**config.mk**
```make
export PLATFORM = ihp-sg13g2
export DESIGN_NAME = bus_arbiter
export DESIGN_NICKNAME = d
export VERILOG_FILES = /design/src/rtl/bus_arbiter.sv
export SDC_FILE = /design/constraint.sdc
export NUM_CORES = 1
export LEC_CHECK = 0
export ABC_AREA = 0
export BUFFER_PORTS_ARGS = -buffer_cell sg13g2_buf_2
export CAP_MARGIN = 20
export CELL_PAD_IN_SITES_DETAIL_PLACEMENT = 1
export CELL_PAD_IN_SITES_GLOBAL_PLACEMENT = 1
export CORE_MARGIN = 25
export CORE_UTILIZATION = 18
export CTS_BUF_LIST = sg13g2_buf_16
export CTS_CLUSTER_DIAMETER = 50
export DETAILED_ROUTE_END_ITERATION = 12
export GPL_ROUTABILITY_DRIVEN = 0
export PLACE_DENSITY_LB_ADDON = 0.1
export SLEW_MARGIN = 15
export SYNTH_ARGS = -nofsm -noshare
export SYNTH_HDL_FRONTEND = slang
export SYNTH_SLANG_ARGS = --single-unit
```
**constraint.sdc**
```tcl
create_clock -name clk -period 1.8 [get_ports clk]
set_clock_uncertainty 0.2 [all_clocks]
set_input_delay 0.18 -clock clk [delete_from_list [all_inputs] [get_ports clk]]
set_output_delay 0.18 -clock clk [all_outputs]
set_load 0.005 [all_outputs]
```
**src/rtl/bus_arbiter.sv**
```systemverilog
// bus_arbiter: two-master round-robin arbiter with hold-time limit, muxing
// the granted master onto the shared bus port and returning read data to it.
module bus_arbiter #(
   parameter int unsigned MAX_HOLD = 16
) (
   input  logic        clk,
   input  logic        reset_n,
   input  logic        m0_req,
   input  logic        m1_req,
   input  logic        m0_wr,
   input  logic        m1_wr,
   input  logic [15:0] m0_addr,
   input  logic [15:0] m1_addr,
   input  logic [63:0] m0_dout,
   input  logic [63:0] m1_dout,
   output logic        m0_grant,
   output logic        m1_grant,
   output logic [63:0] m0_din,
   output logic [63:0] m1_din,
   output logic        m_req,
   output logic        m_wr,
   output logic [15:0] m_addr,
   output logic [63:0] m_dout,
   input  logic [63:0] m_din
);

   localparam int unsigned CNT_W = 8;
   localparam logic [CNT_W-1:0] HOLD_LAST = CNT_W'(MAX_HOLD - 1);

   typedef enum logic [1:0] {
      IDLE = 2'd0,
      G0   = 2'd1,
      G1   = 2'd2
   } state_t;

   state_t           state;
   state_t           state_nxt;
   logic             last;       // master served most recently; loses the next tie
   logic             last_nxt;
   logic [CNT_W-1:0] hold_cnt;
   logic [CNT_W-1:0] hold_nxt;

   // State, round-robin pointer and hold counter registers
   always_ff @(posedge clk or negedge reset_n) begin
      if (!reset_n) begin
         state    <= IDLE;
         last     <= 1'b1;
         hold_cnt <= '0;
      end else begin
         state    <= state_nxt;
         last     <= last_nxt;
         hold_cnt <= hold_nxt;
      end
   end

   // Arbitration: next state, pointer update and hold counting
   always_comb begin
      state_nxt = state;
      last_nxt  = last;
      hold_nxt  = hold_cnt;

      case (state)
         IDLE: begin
            if (m0_req && m1_req) begin
               state_nxt = last ? G0 : G1;
            end else if (m0_req) begin
               state_nxt = G0;
            end else if (m1_req) begin
               state_nxt = G1;
            end
         end
         G0: begin
            if (!m0_req) begin
               state_nxt = m1_req ? G1 : IDLE;
            end else if (m1_req && (hold_cnt == HOLD_LAST)) begin
               state_nxt = G1;
            end
         end
         G1: begin
            if (!m1_req) begin
               state_nxt = m0_req ? G0 : IDLE;
            end else if (m0_req && (hold_cnt == HOLD_LAST)) begin
               state_nxt = G0;
            end
         end
         default: state_nxt = IDLE;
      endcase

      // Counter restarts on any transition; otherwise it only runs while
      // the other master is waiting, so a lone master is never timed out.
      if (state_nxt != state) begin
         hold_nxt = '0;
         if (state_nxt == G0) begin
            last_nxt = 1'b0;
         end else if (state_nxt == G1) begin
            last_nxt = 1'b1;
         end
      end else if ((state == G0) && m1_req && (hold_cnt != HOLD_LAST)) begin
         hold_nxt = hold_cnt + CNT_W'(1);
      end else if ((state == G1) && m0_req && (hold_cnt != HOLD_LAST)) begin
         hold_nxt = hold_cnt + CNT_W'(1);
      end
   end

   // Grant decode and bus-side mux straight from the registered state
   always_comb begin
      m0_grant = 1'b0;
      m1_grant = 1'b0;
      m0_din   = '0;
      m1_din   = '0;
      m_req    = 1'b0;
      m_wr     = 1'b0;
      m_addr   = '0;
      m_dout   = '0;

      case (state)
         G0: begin
            m0_grant = 1'b1;
            m_req    = m0_req;
            m_wr     = m0_wr;
            m_addr   = m0_addr;
            m_dout   = m0_dout;
            m0_din   = m_din;
         end
         G1: begin
            m1_grant = 1'b1;
            m_req    = m1_req;
            m_wr     = m1_wr;
            m_addr   = m1_addr;
            m_dout   = m1_dout;
            m1_din   = m_din;
         end
         default: ;
      endcase
   end

endmodule

```
After elaboration in Yosys (flattened, before gate mapping)
Index checks and enable logic that the tools add are counted.
{"block": "totals", "elab_cells": 46, "inputBits": 230, "regBits": 11, "output_inout_bits": 212}
{"block": "classes", "add_sub_neg": 1, "mux": 24, "n_eq_ne": 7, "n_reduce_logical": 11}
{"op": "64-bit two-way mux", "n": 2}
{"op": "64-bit case mux with 2 select lines", "n": 1}
{"op": "16-bit case mux with 2 select lines", "n": 1}
{"op": "8-bit two-way mux", "n": 3}
{"op": "2-bit two-way mux", "n": 9}
{"op": "8-bit by 1-bit adder with 8-bit output (second input constant)", "n": 1}
{"op": "8-bit by 4-bit equality test with 1-bit output (second input constant)", "n": 1}
{"op": "8-bit by 4-bit != test with 1-bit output (second input constant)", "n": 1}
{"op": "1-bit logical AND", "n": 7}
{"op": "2-bit case mux with 3 select lines", "n": 1}
{"op": "1-bit two-way mux", "n": 5}
{"op": "2-bit by 1-bit equality test with 1-bit output (second input constant)", "n": 2}
{"op": "2-bit equality test (second input constant)", "n": 2}
{"op": "1-bit case mux with 2 select lines", "n": 2}
{"op": "3-bit nonzero test", "n": 1}
{"op": "2-bit zero test", "n": 1}
{"op": "2-bit != test", "n": 1}
{"op": "2-bit AND reduction", "n": 1}
{"op": "2-bit nonzero test", "n": 1}

Depth between registers and ports, before layout
Gate-level depths: netlist of run 1.
{"block": "logic_depth", "ltp_word": 8, "mapped_depth": 7}

Worst setup path after synthesis of run 1
No wires, ideal clock.
{"block": "synth_path", "path_kind": "register to register", "start": "register hold_cnt[4]", "end": "register hold_cnt[0]", "arrival_time_ns": 0.934, "required_time_ns": 1.467, "setup_slack_ns": 0.533, "stages_incl_launch_ff": 5, "path_cell_list": "dfrbpq_1 -> nor4_2 -> a22oi_1 -> nor4_2 -> nor3_1"}
{"block": "synth_via", "elab_chain_cells": 7}
{"item": "start, declared", "line_no": "40", "rtl": "logic [CNT_W-1:0] hold_cnt;"}
{"item": "start signal, assigned", "line_no": "52", "rtl": "hold_cnt <= hold_nxt;"}
{"item": "8-bit by 4-bit equality test with 1-bit output", "line_no": "75, 82"}
{"item": "1-bit logical AND, on equally long branches", "line_no": "82, 75"}
{"item": "2-bit two-way mux, on equally long branches", "line_no": "82, 75"}
{"item": "2-bit two-way mux, on equally long branches", "line_no": "80, 73"}
{"item": "2-bit case mux with 3 select lines", "line_no": "62", "rtl": "case (state)"}
{"item": "2-bit != test", "line_no": "91", "rtl": "if (state_nxt != state) begin"}
{"item": "3-bit nonzero test (no line) or 8-bit two-way mux (tied branches)"}
Several ways; a longest one is shown, not always the timed one.
A chain may end at the register's enable or synchronous reset.

Worst setup path in the final report of run 1
{"block": "layout_path", "start": "register state[1]", "end": "output m_addr[8]"}
{"block": "layout_via", "elab_chain_cells": 2}
{"item": "start, declared", "line_no": "36", "rtl": "state_t state;"}
{"item": "start signal, assigned", "line_no": "50", "rtl": "state <= state_nxt;"}
{"item": "2-bit equality test or 2-bit by 1-bit equality test with 1-bit output (tied branches)", "line_no": "116", "rtl": "case (state)"}
{"item": "16-bit case mux with 2 select lines *", "line_no": "116"}
{"item": "end, declared", "line_no": "22", "rtl": "output logic [15:0] m_addr,"}
Every way passes the cells marked *; elsewhere a longest branch is shown, timed or not.

==> reports/metrics.yaml, run 1 <==
synthesis:
  avgSynthCellArea_sq_um: 9.812
  ys_seq_area_share_pct: 13.50
  ys_ff_latch: 11
  synth_top_area_share_pct: 30.24
  netlist_area_sq_mm: 0.003993
  ys.flop_type: "dfrbpq_1"
  synth_area_leaders: "and2_1, a22oi_1, dfrbpq_1, inv_1, buf_1"
  ys_types: 25
  ys.warnings.count: 1
  yosysTopAreaCell: "and2_1"
  post-synth-top-count-cell: "and2_1"
  netlist_instances: 407
  synth_nets: 637
  yosys-top-cells-count: "and2_1, inv_1, a22oi_1"
routing:
  drt_iter0_markers: 212
  antenna_left: 0
  via_per_inst: 5.191
  finalWirelength_microns: 33310
  drc_errors: 0
  vias: 4573
  drtPass1Iterations: 4
  wl_per_cell_microns: 37.81
critical_path:
  cp-start-kind: "flip-flop"
  crit_fanout: 8
  crit_chain: "nor2b_2 > buf_8 > buf_1 > buf_1 > a22oi_1 > inv_1 > buf_2"
  worst_ep_required_time_ns: 1.42
  r2r_cells: 4
  crit_path_top_delay_cell: "dfrbpq_1"
  cpMostUsedCell: "buf_1"
  slowest_delay_ns: 0.25
  cp-end-kind: "output port"
  worstSetupPathType: "reg -> out"
  arrival_ns: 1.27
finish:
  drive_gt1_share_pct: 51.65
  syn_to_final_growth_pct: 109.6
  postLayoutCellArea_sq_mm: 0.008370
  diodes: 0
  nFillCells: 1848
  fin_nets: 1112
  post-route-util_pct: 38.28
sta:
  setup_viol: 0
  drv_fanout: 0
  period_minus_slack_ns: 1.651
  fin_crit_sh_pct: 91.72
  tightest_slew_ns: 0.3966
  maxSlewViolCount: 0
  fmax_ghz: 0.6057
  grt_setup_unrepaired: "no"
  finalHoldViolCount: 0
  slew_headroom_pct: 84.18
  fin_setup_tns_ns: 0
clock_tree:
  cts-root-buf: "buf_16"
  cts-hold-fix-buffers: 0
  cts_made_buffers: 3
  h-tree-depth: 1
  cts_tree: "built"
  clkTransAtPathRegs_ns: 0.02
  clock_latency_ns: 0.12
  cts_buffer_depth: 2
  clkSinkCount: 11
global_routing:
  grt_pass1_vias: 4613
  grt_pass1_wl_microns: 43730
  grt_use_total_pct: 10.51
  antenna_found_initial: 0
  grt-ovfl-total: 0
  grt_max_degree: 9
floorplan:
  start_util_pct: 18.26
  design.core.area_sq_mm: 0.02187
  row_count: 39
  die_h_microns: 199.0
  num_io_pins: 442
  die-area_sq_mm: 0.03958
  tapCellCount: 0
  die_x_microns: 199.0
run_status:
  status: "finished clean"
power:
  p_per_area_mw_per_mm2: 222.8
  static-leakage-power_nw: 798.8
  p_total_mw: 1.865
  vdd_ir_drop_max_v: 0.003787
placed_design:
  post_dp_cell_area_sq_mm: 0.008219
  portBuffers: 441
  hpwl_microns: 30990
flow_run:
  max_cap_violations: 0
worst_hold_path:
  holdCritPathClass: "in -> async"
==> state kept, by name, summed over array words and instances, names as in the netlist <==
signal	flops
hold_cnt	8
last	1
state	2
==> through the flow <==
step	instances	hold WS (ns)	setup WS, ns
floorplan	407	0.06243	0.5328
global placement	876	0.1104	0.2652
detailed placement	877	0.1072	0.2073
CTS	881	0.05160	0.06676
global route	881	0.05933	0.01788
finish	881	0.05526	0.1491
==> critical path: cells and delay by family, from the launching register on <==
kind	cells	cell delay, ns
AO/OA/AOI/OAI	1	0.10
buffers and inverters	5	0.61
flip-flops	1	0.25
AND/OR/NAND/NOR	1	0.18
==> power by group <==
part	internal [mW]	switching, mW
registers	0.352	0.0120
clock network	0.244	0.0791
logic	0.592	0.585
==> final timing paths <==
check / start / end / slack, ns
max: state[1]$_DFF_PN0_ / m_addr[8] / 0.15
min: reset_n / hold_cnt[4]$_DFFE_PN0P_ / 0.06
max reg2reg: hold_cnt[1]$_DFFE_PN0P_ / hold_cnt[0]$_DFFE_PN0P_ / 0.38
min reg2reg: hold_cnt[3]$_DFFE_PN0P_ / hold_cnt[3]$_DFFE_PN0P_ / 0.11
max in group asynchronous: reset_n / hold_cnt[2]$_DFFE_PN0P_ / 1.04
min in group clk: m1_req / state[0]$_DFF_PN0_ / 0.06
==> metal layers <==
layer   global-route usage, %  wire length, microns  vias to the layer above
Metal2                  26.49                 17690                     2209
Metal3                  16.62                 15080                       79
Metal1                      -                     -                     2285
Metal4                      0                   538                        0
Metal5                      0                     0                        -
==> cells by family after synthesis <==
group / share of synthesized area, %
DFF: 13.50
muxes: 0.4547
buffers and inverters: 18.69
and+or+nand+nor: 40.47
AOI/OAI and AO/OA: 26.89
==> layout make-up <==
cell class              instances  area, sq um  share of cell area, %
inverters                      86        468.1                  5.593
multi-input cells             275         2716                  32.45
repair buffers                505         4505                  53.83
clock buffers                   3        136.1                  1.626
flip-flops and latches         11        538.9                  6.438
clock inverters                 1        5.443                0.06503
==> cells in the final DEF (no fill, tap or decap), types with 2 or more instances in the layout <==
cell,synthesis,routed
buf_2,0,445
and2_1,133,133
inv_1,86,87
a22oi_1,82,82
buf_1,33,58
dfrbpq_1,11,11
o21ai_1,9,9
a21oi_1,8,8
nor2_1,8,7
nand2_1,6,6
nand3b_1,5,5
nor3_1,4,4
nand3_1,3,3
nand4_1,3,3
buf_16,0,3
nor4_2,2,2
a221oi_1,2,2
nand2b_1,2,2
buf_8,1,2
==> what timing repair did <==
action	CTS	global route
setup buffers	0	0
gates resized for setup	0	3
endpoints found under the hold margin	0	0
setup endpoints to repair	0	10
Note: power is estimated with default switching activity, not from simulation.
==> run 2: changes to the inputs <==
PLACE_DENSITY_LB_ADDON = 0.15   (was 0.1)
SLEW_MARGIN = default   (was 15)
==> run 2 against run 1 <==
Routed wire length grew 0.42%. Worst setup slack got worse by 0.020 ns. Sequential share of layout area about the same. Utilization shrank 0.22 points. Largest power group unchanged. Clock power about the same. Critical path type unchanged. Flip-flop and latch count unchanged.
==> reports/metrics.yaml, run 2 (same netlist as run 1, synthesis figures left out) <==
finish:
  stdcell_count: 875
  largest_register_ff_count: 8
  drive_gt1_share_pct: 51.89
  layout_common_cells: "buf_2, and2_1, inv_1, a22oi_1, buf_1"
  post-route-util_pct: 38.05
  postLayoutCellArea_sq_mm: 0.008321
  largestRegisters: "hold_cnt (8), state (2), last (1)"
  fin_nets: 1106
  largest-register: "hold_cnt"
  syn_to_final_growth_pct: 108.4
  diodes: 0
  layout_commonest_cell: "buf_2"
routing:
  wl_per_cell_microns: 38.23
  wl_metal4_microns: 910
  via_per_inst: 5.254
  drtPass1Iterations: 4
  wl_metal2_microns: 18240
  antenna_left: 0
  vias: 4597
  wl_metal3_microns: 14290
  drt_iter0_markers: 258
  finalWirelength_microns: 33450
  drc_errors: 0
clock_tree:
  clkTransAtPathRegs_ns: 0.02
  cts_made_buffers: 3
  cts_buffer_depth: 2
  cts_tree: "built"
  clock_latency_ns: 0.12
  cts-hold-fix-buffers: 0
  clkSinkCount: 11
  postCtsSetupRepairBufs: 0
  h-tree-depth: 1
  cts_resized: 0
  cts-root-buf: "buf_16"
run_status:
  status: "finished clean"
sta:
  setup_viol: 0
  fin_crit_sh_pct: 92.84
  tightest_slew_ns: 0.3774
  period_minus_slack_ns: 1.671
  fmax_ghz: 0.5984
  fin_setup_tns_ns: 0
  grt_setup_unrepaired: "no"
  drv_fanout: 0
  slew_headroom_pct: 84.95
  maxSlewViolCount: 0
  finalHoldViolCount: 0
global_routing:
  grt-ovfl-total: 0
  grt_pass1_wl_microns: 44090
  grt_pass1_vias: 4702
  grt_max_degree: 9
  grt_use_total_pct: 10.55
  antenna_found_initial: 0
floorplan:
  tapCellCount: 0
  start_util_pct: 18.26
  die-area_sq_mm: 0.03958
  num_io_pins: 442
  row_count: 39
  die_x_microns: 199.0
  die_h_microns: 199.0
  design.core.area_sq_mm: 0.02187
critical_path:
  arrival_ns: 1.29
  worst_ep_required_time_ns: 1.42
  r2r-end: "hold_cnt[2]$_DFFE_PN0P_"
  critical_path.startpoint: "state[1]$_DFF_PN0_"
  crit_fanout: 8
  reg2reg_slack_ns: 0.37
  r2r_cells: 4
  worstSetupPathType: "reg -> out"
  cp-end-kind: "output port"
  endpoint: "m_dout[3]"
  cp-start-kind: "flip-flop"
  reg2reg_from: "hold_cnt[4]$_DFFE_PN0P_"
flow_run:
  max_cap_violations: 0
worst_hold_path:
  holdCritPathClass: "in -> async"
placed_design:
  hpwl_microns: 31110
  portBuffers: 441
  placed_cells: 871
  post_dp_cell_area_sq_mm: 0.008178
power:
  vdd_ir_drop_max_v: 0.001803
  static-leakage-power_nw: 803.6
  p_total_mw: 1.861
  p_per_area_mw_per_mm2: 223.6
-- run 2: cell count changes in the layout (fill, tap and decap cells not counted), sizes merged --
cell,change
buf,-6
-- run 2: worst min path at each step --
stage	cells past startpoint	from	end	slack [ns]
after floorplan	1	m1_req	state[0]$_DFF_PN0_	0.06
after global placement	2	hold_cnt[3]$_DFFE_PN0P_	hold_cnt[3]$_DFFE_PN0P_	0.10
after detailed placement	2	hold_cnt[3]$_DFFE_PN0P_	hold_cnt[3]$_DFFE_PN0P_	0.11
after CTS	2	m1_req	state[0]$_DFF_PN0_	0.04
after global routing	1	reset_n	hold_cnt[6]$_DFFE_PN0P_	0.06
final	1	reset_n	hold_cnt[6]$_DFFE_PN0P_	0.05
-- run 2: layer usage --
layer   track usage, %  vias to the layer above  share of wire, %
Metal1               -                     2270                 -
Metal2           27.29                     2230                55
Metal3           15.99                       95                43
Metal4          0.2028                        2               2.7
Metal5               0                        -             0.021
-- run 2: layout make-up --
cell class	count	area, sq um
Clock buffer	3	136.1
Timing Repair Buffer	499	4463
Inverter	86	468.1
Fill cell	1839	13540
Clock inverter	1	5.443
Multi-Input combinational cell	275	2709
Sequential cell	11	538.9
-- run 2: report_power, final --
group	switching [mW]	internal, mW	total [mW]
Combinational	0.589	0.586	1.18
Clock	0.0765	0.244	0.321
Sequential	0.0119	0.352	0.364
Total	0.678	1.18	1.86
-- run 2: worst max-delay path, stage by stage (launching register included) --
cell and delay, ns:
dfrbpq_1 0.24, nor2b_1 0.18, buf_8 0.11, buf_1 0.17, buf_1 0.21, a22oi_1 0.12, inv_1 0.05, buf_2 0.08
-- run 2: per-stage QoR --
| step | hold slack [ns] | setup WS, ns |
|---|---|---|
| floorplan | 0.06243 | 0.5328 |
| global placement | 0.1004 | 0.2996 |
| detailed placement | 0.1137 | 0.2535 |
| CTS | 0.04305 | 0.1166 |
| global route | 0.05571 | 0.004336 |
| finish | 0.05219 | 0.1289 |
==> run 3: changes to the inputs <==
==> constraint.sdc (replaced) <==
create_clock -name clk -period 1.8 [get_ports clk]
set_clock_uncertainty 0.2 [all_clocks]
set_input_delay 0.36 -clock clk [delete_from_list [all_inputs] [get_ports clk]]
set_output_delay 0.36 -clock clk [all_outputs]
set_load 0.005 [all_outputs]
==> run 3 against run 2 <==
Non-clock buffer count unchanged. Utilization up 0.20 points. Count of clock-buffer cells in the layout unchanged. Critical path type unchanged. Critical endpoint is now m_dout[5]. Largest cell class unchanged.
==> reports/metrics.yaml, run 3 (same netlist as run 1, synthesis figures left out) <==
critical_path:
  reg2reg_slack_ns: 0.38
  critical_path.startpoint: "state[0]$_DFF_PN0_"
  endpoint: "m_dout[5]"
  worst_ep_required_time_ns: 1.24
  r2r_cells: 4
  r2r-end: "hold_cnt[1]$_DFFE_PN0P_"
  crit_fanout: 7
  reg2reg_from: "hold_cnt[1]$_DFFE_PN0P_"
  worstSetupPathType: "reg -> out"
  arrival_ns: 1.14
  cp-start-kind: "flip-flop"
  cp-end-kind: "output port"
power:
  static-leakage-power_nw: 804.1
  p_total_mw: 1.880
  p_per_area_mw_per_mm2: 224.8
  vdd_ir_drop_max_v: 0.002207
routing:
  via_per_inst: 5.317
  wl_metal2_microns: 18210
  antenna_left: 0
  finalWirelength_microns: 33480
  wl_per_cell_microns: 38.26
  wl_metal4_microns: 942
  drc_errors: 0
  vias: 4652
  wl_metal3_microns: 14330
  drt_iter0_markers: 298
  drtPass1Iterations: 4
sta:
  drv_fanout: 0
  maxSlewViolCount: 0
  tightest_slew_ns: 0.3885
  fin_crit_sh_pct: 94.51
  setup_viol: 0
  layout_setup_ws_ns: 0.09888
  period_minus_slack_ns: 1.701
  fmax_ghz: 0.5878
  finalHoldViolCount: 0
  hold_slack_ns: 0.1199
  slew_headroom_pct: 84.50
finish:
  layout_common_cells: "buf_2, and2_1, inv_1, a22oi_1, buf_1"
  drive_gt1_share_pct: 54.06
  fin_nets: 1106
  layout_commonest_cell: "buf_2"
  nFillCells: 1821
  post-route-util_pct: 38.25
  largest-register: "hold_cnt"
  largestRegisters: "hold_cnt (8), state (2), last (1)"
  largest_register_ff_count: 8
  diodes: 0
  syn_to_final_growth_pct: 109.5
global_routing:
  grt_use_total_pct: 10.49
  metal2_usage_pct: 27.47
  grt_use_metal3_pct: 15.70
  grt_max_degree: 9
  antenna_found_initial: 0
  busiest_layer: "Metal2"
  grt-ovfl-total: 0
  grt_pass1_vias: 4650
  grt_util_metal4_pct: 0.09013
  grt_pass1_wl_microns: 43910
clock_tree:
  h-tree-depth: 1
  clkTransAtPathRegs_ns: 0.02
  cts_tree: "built"
  cts_buffer_depth: 2
  clkSinkCount: 11
  cts_made_buffers: 3
  postCtsSetupRepairBufs: 0
  cts-root-buf: "buf_16"
  clock_latency_ns: 0.12
worst_hold_path:
  holdCritPathClass: "reg -> reg"
floorplan:
  die_h_microns: 199.0
  row_count: 39
  design.core.area_sq_mm: 0.02187
  die_x_microns: 199.0
  start_util_pct: 18.26
  tapCellCount: 0
  num_io_pins: 442
  die-area_sq_mm: 0.03958
run_status:
  status: "finished clean"
placed_design:
  portBuffers: 441
  hpwl_microns: 31160
  dpl_worst_slack_ns: 0.07314
flow_run:
  max_cap_violations: 0
-- run 3: cell count changes in the layout (fill, tap and decap cells not counted) --
cell / before / now
nor2_2: 0 / 1
dfrbpq_2: 0 / 1
nor2b_1: 2 / 1
nor2b_2: 0 / 1
buf_2: 446 / 461
nor2_1: 8 / 7
buf_1: 51 / 35
buf_4: 0 / 1
dfrbpq_1: 11 / 10
-- run 3: power breakdown --
group	internal, mW	switching (mW)	total, mW
logic	0.599	0.590	1.19
clock network	0.244	0.0796	0.324
registers	0.353	0.0132	0.366
-- run 3: critical path: stages, from the launching register on --
cell	delay [ns]
dfrbpq_1	0.20
inv_1	0.10
nor2_2	0.11
buf_8	0.11
buf_1	0.14
buf_1	0.16
a22oi_1	0.09
inv_1	0.04
buf_2	0.08
-- run 3: repair_timing --
action / in CTS / in global routing
hold endpoints to repair: 0 / 0
endpoints found under the setup margin: 25 / 99
gates resized for setup: 4 / 16
hold buffers: 0 / 0
-- run 3: area by class of cell --
class / instances / area (sq um) / share of cell area, %
Timing Repair Buffer: 499 / 4498 / 53.77
Multi-Input combinational cell: 275 / 2716 / 32.47
Sequential cell: 11 / 540.7 / 6.464
Inverter: 86 / 468.1 / 5.597
Clock buffer: 3 / 136.1 / 1.627
Clock inverter: 1 / 5.443 / 0.06508
-- run 3: per-layer routing --
metal	vias to the layer above	part of all wire, %
Metal1	2273	-
Metal2	2268	54
Metal3	111	43
Metal4	0	2.8
Metal5	-	0
-- run 3: through the flow --
step	instance area, sq um	instances	TNS [ns]
finish	8364	875	0
global route	8364	875	-0.000002998
CTS	8332	875	0
detailed placement	8179	871	0
global placement	8179	871	0
floorplan	3993	407	0
-- run 3: worst min path at each step --
| stage | startpoint | to | cells past startpoint |
|---|---|---|---|
| 4_1_cts | hold_cnt[3]$_DFFE_PN0P_ | hold_cnt[3]$_DFFE_PN0P_ | 2 |
| 2_1_floorplan | hold_cnt[3]$_DFFE_PN0P_ | hold_cnt[3]$_DFFE_PN0P_ | 2 |
| 3_5_place_dp | hold_cnt[3]$_DFFE_PN0P_ | hold_cnt[3]$_DFFE_PN0P_ | 2 |
| 3_3_place_gp | hold_cnt[3]$_DFFE_PN0P_ | hold_cnt[3]$_DFFE_PN0P_ | 2 |
| 5_1_grt | hold_cnt[3]$_DFFE_PN0P_ | hold_cnt[3]$_DFFE_PN0P_ | 2 |
| 6_report | hold_cnt[3]$_DFFE_PN0P_ | hold_cnt[3]$_DFFE_PN0P_ | 2 |
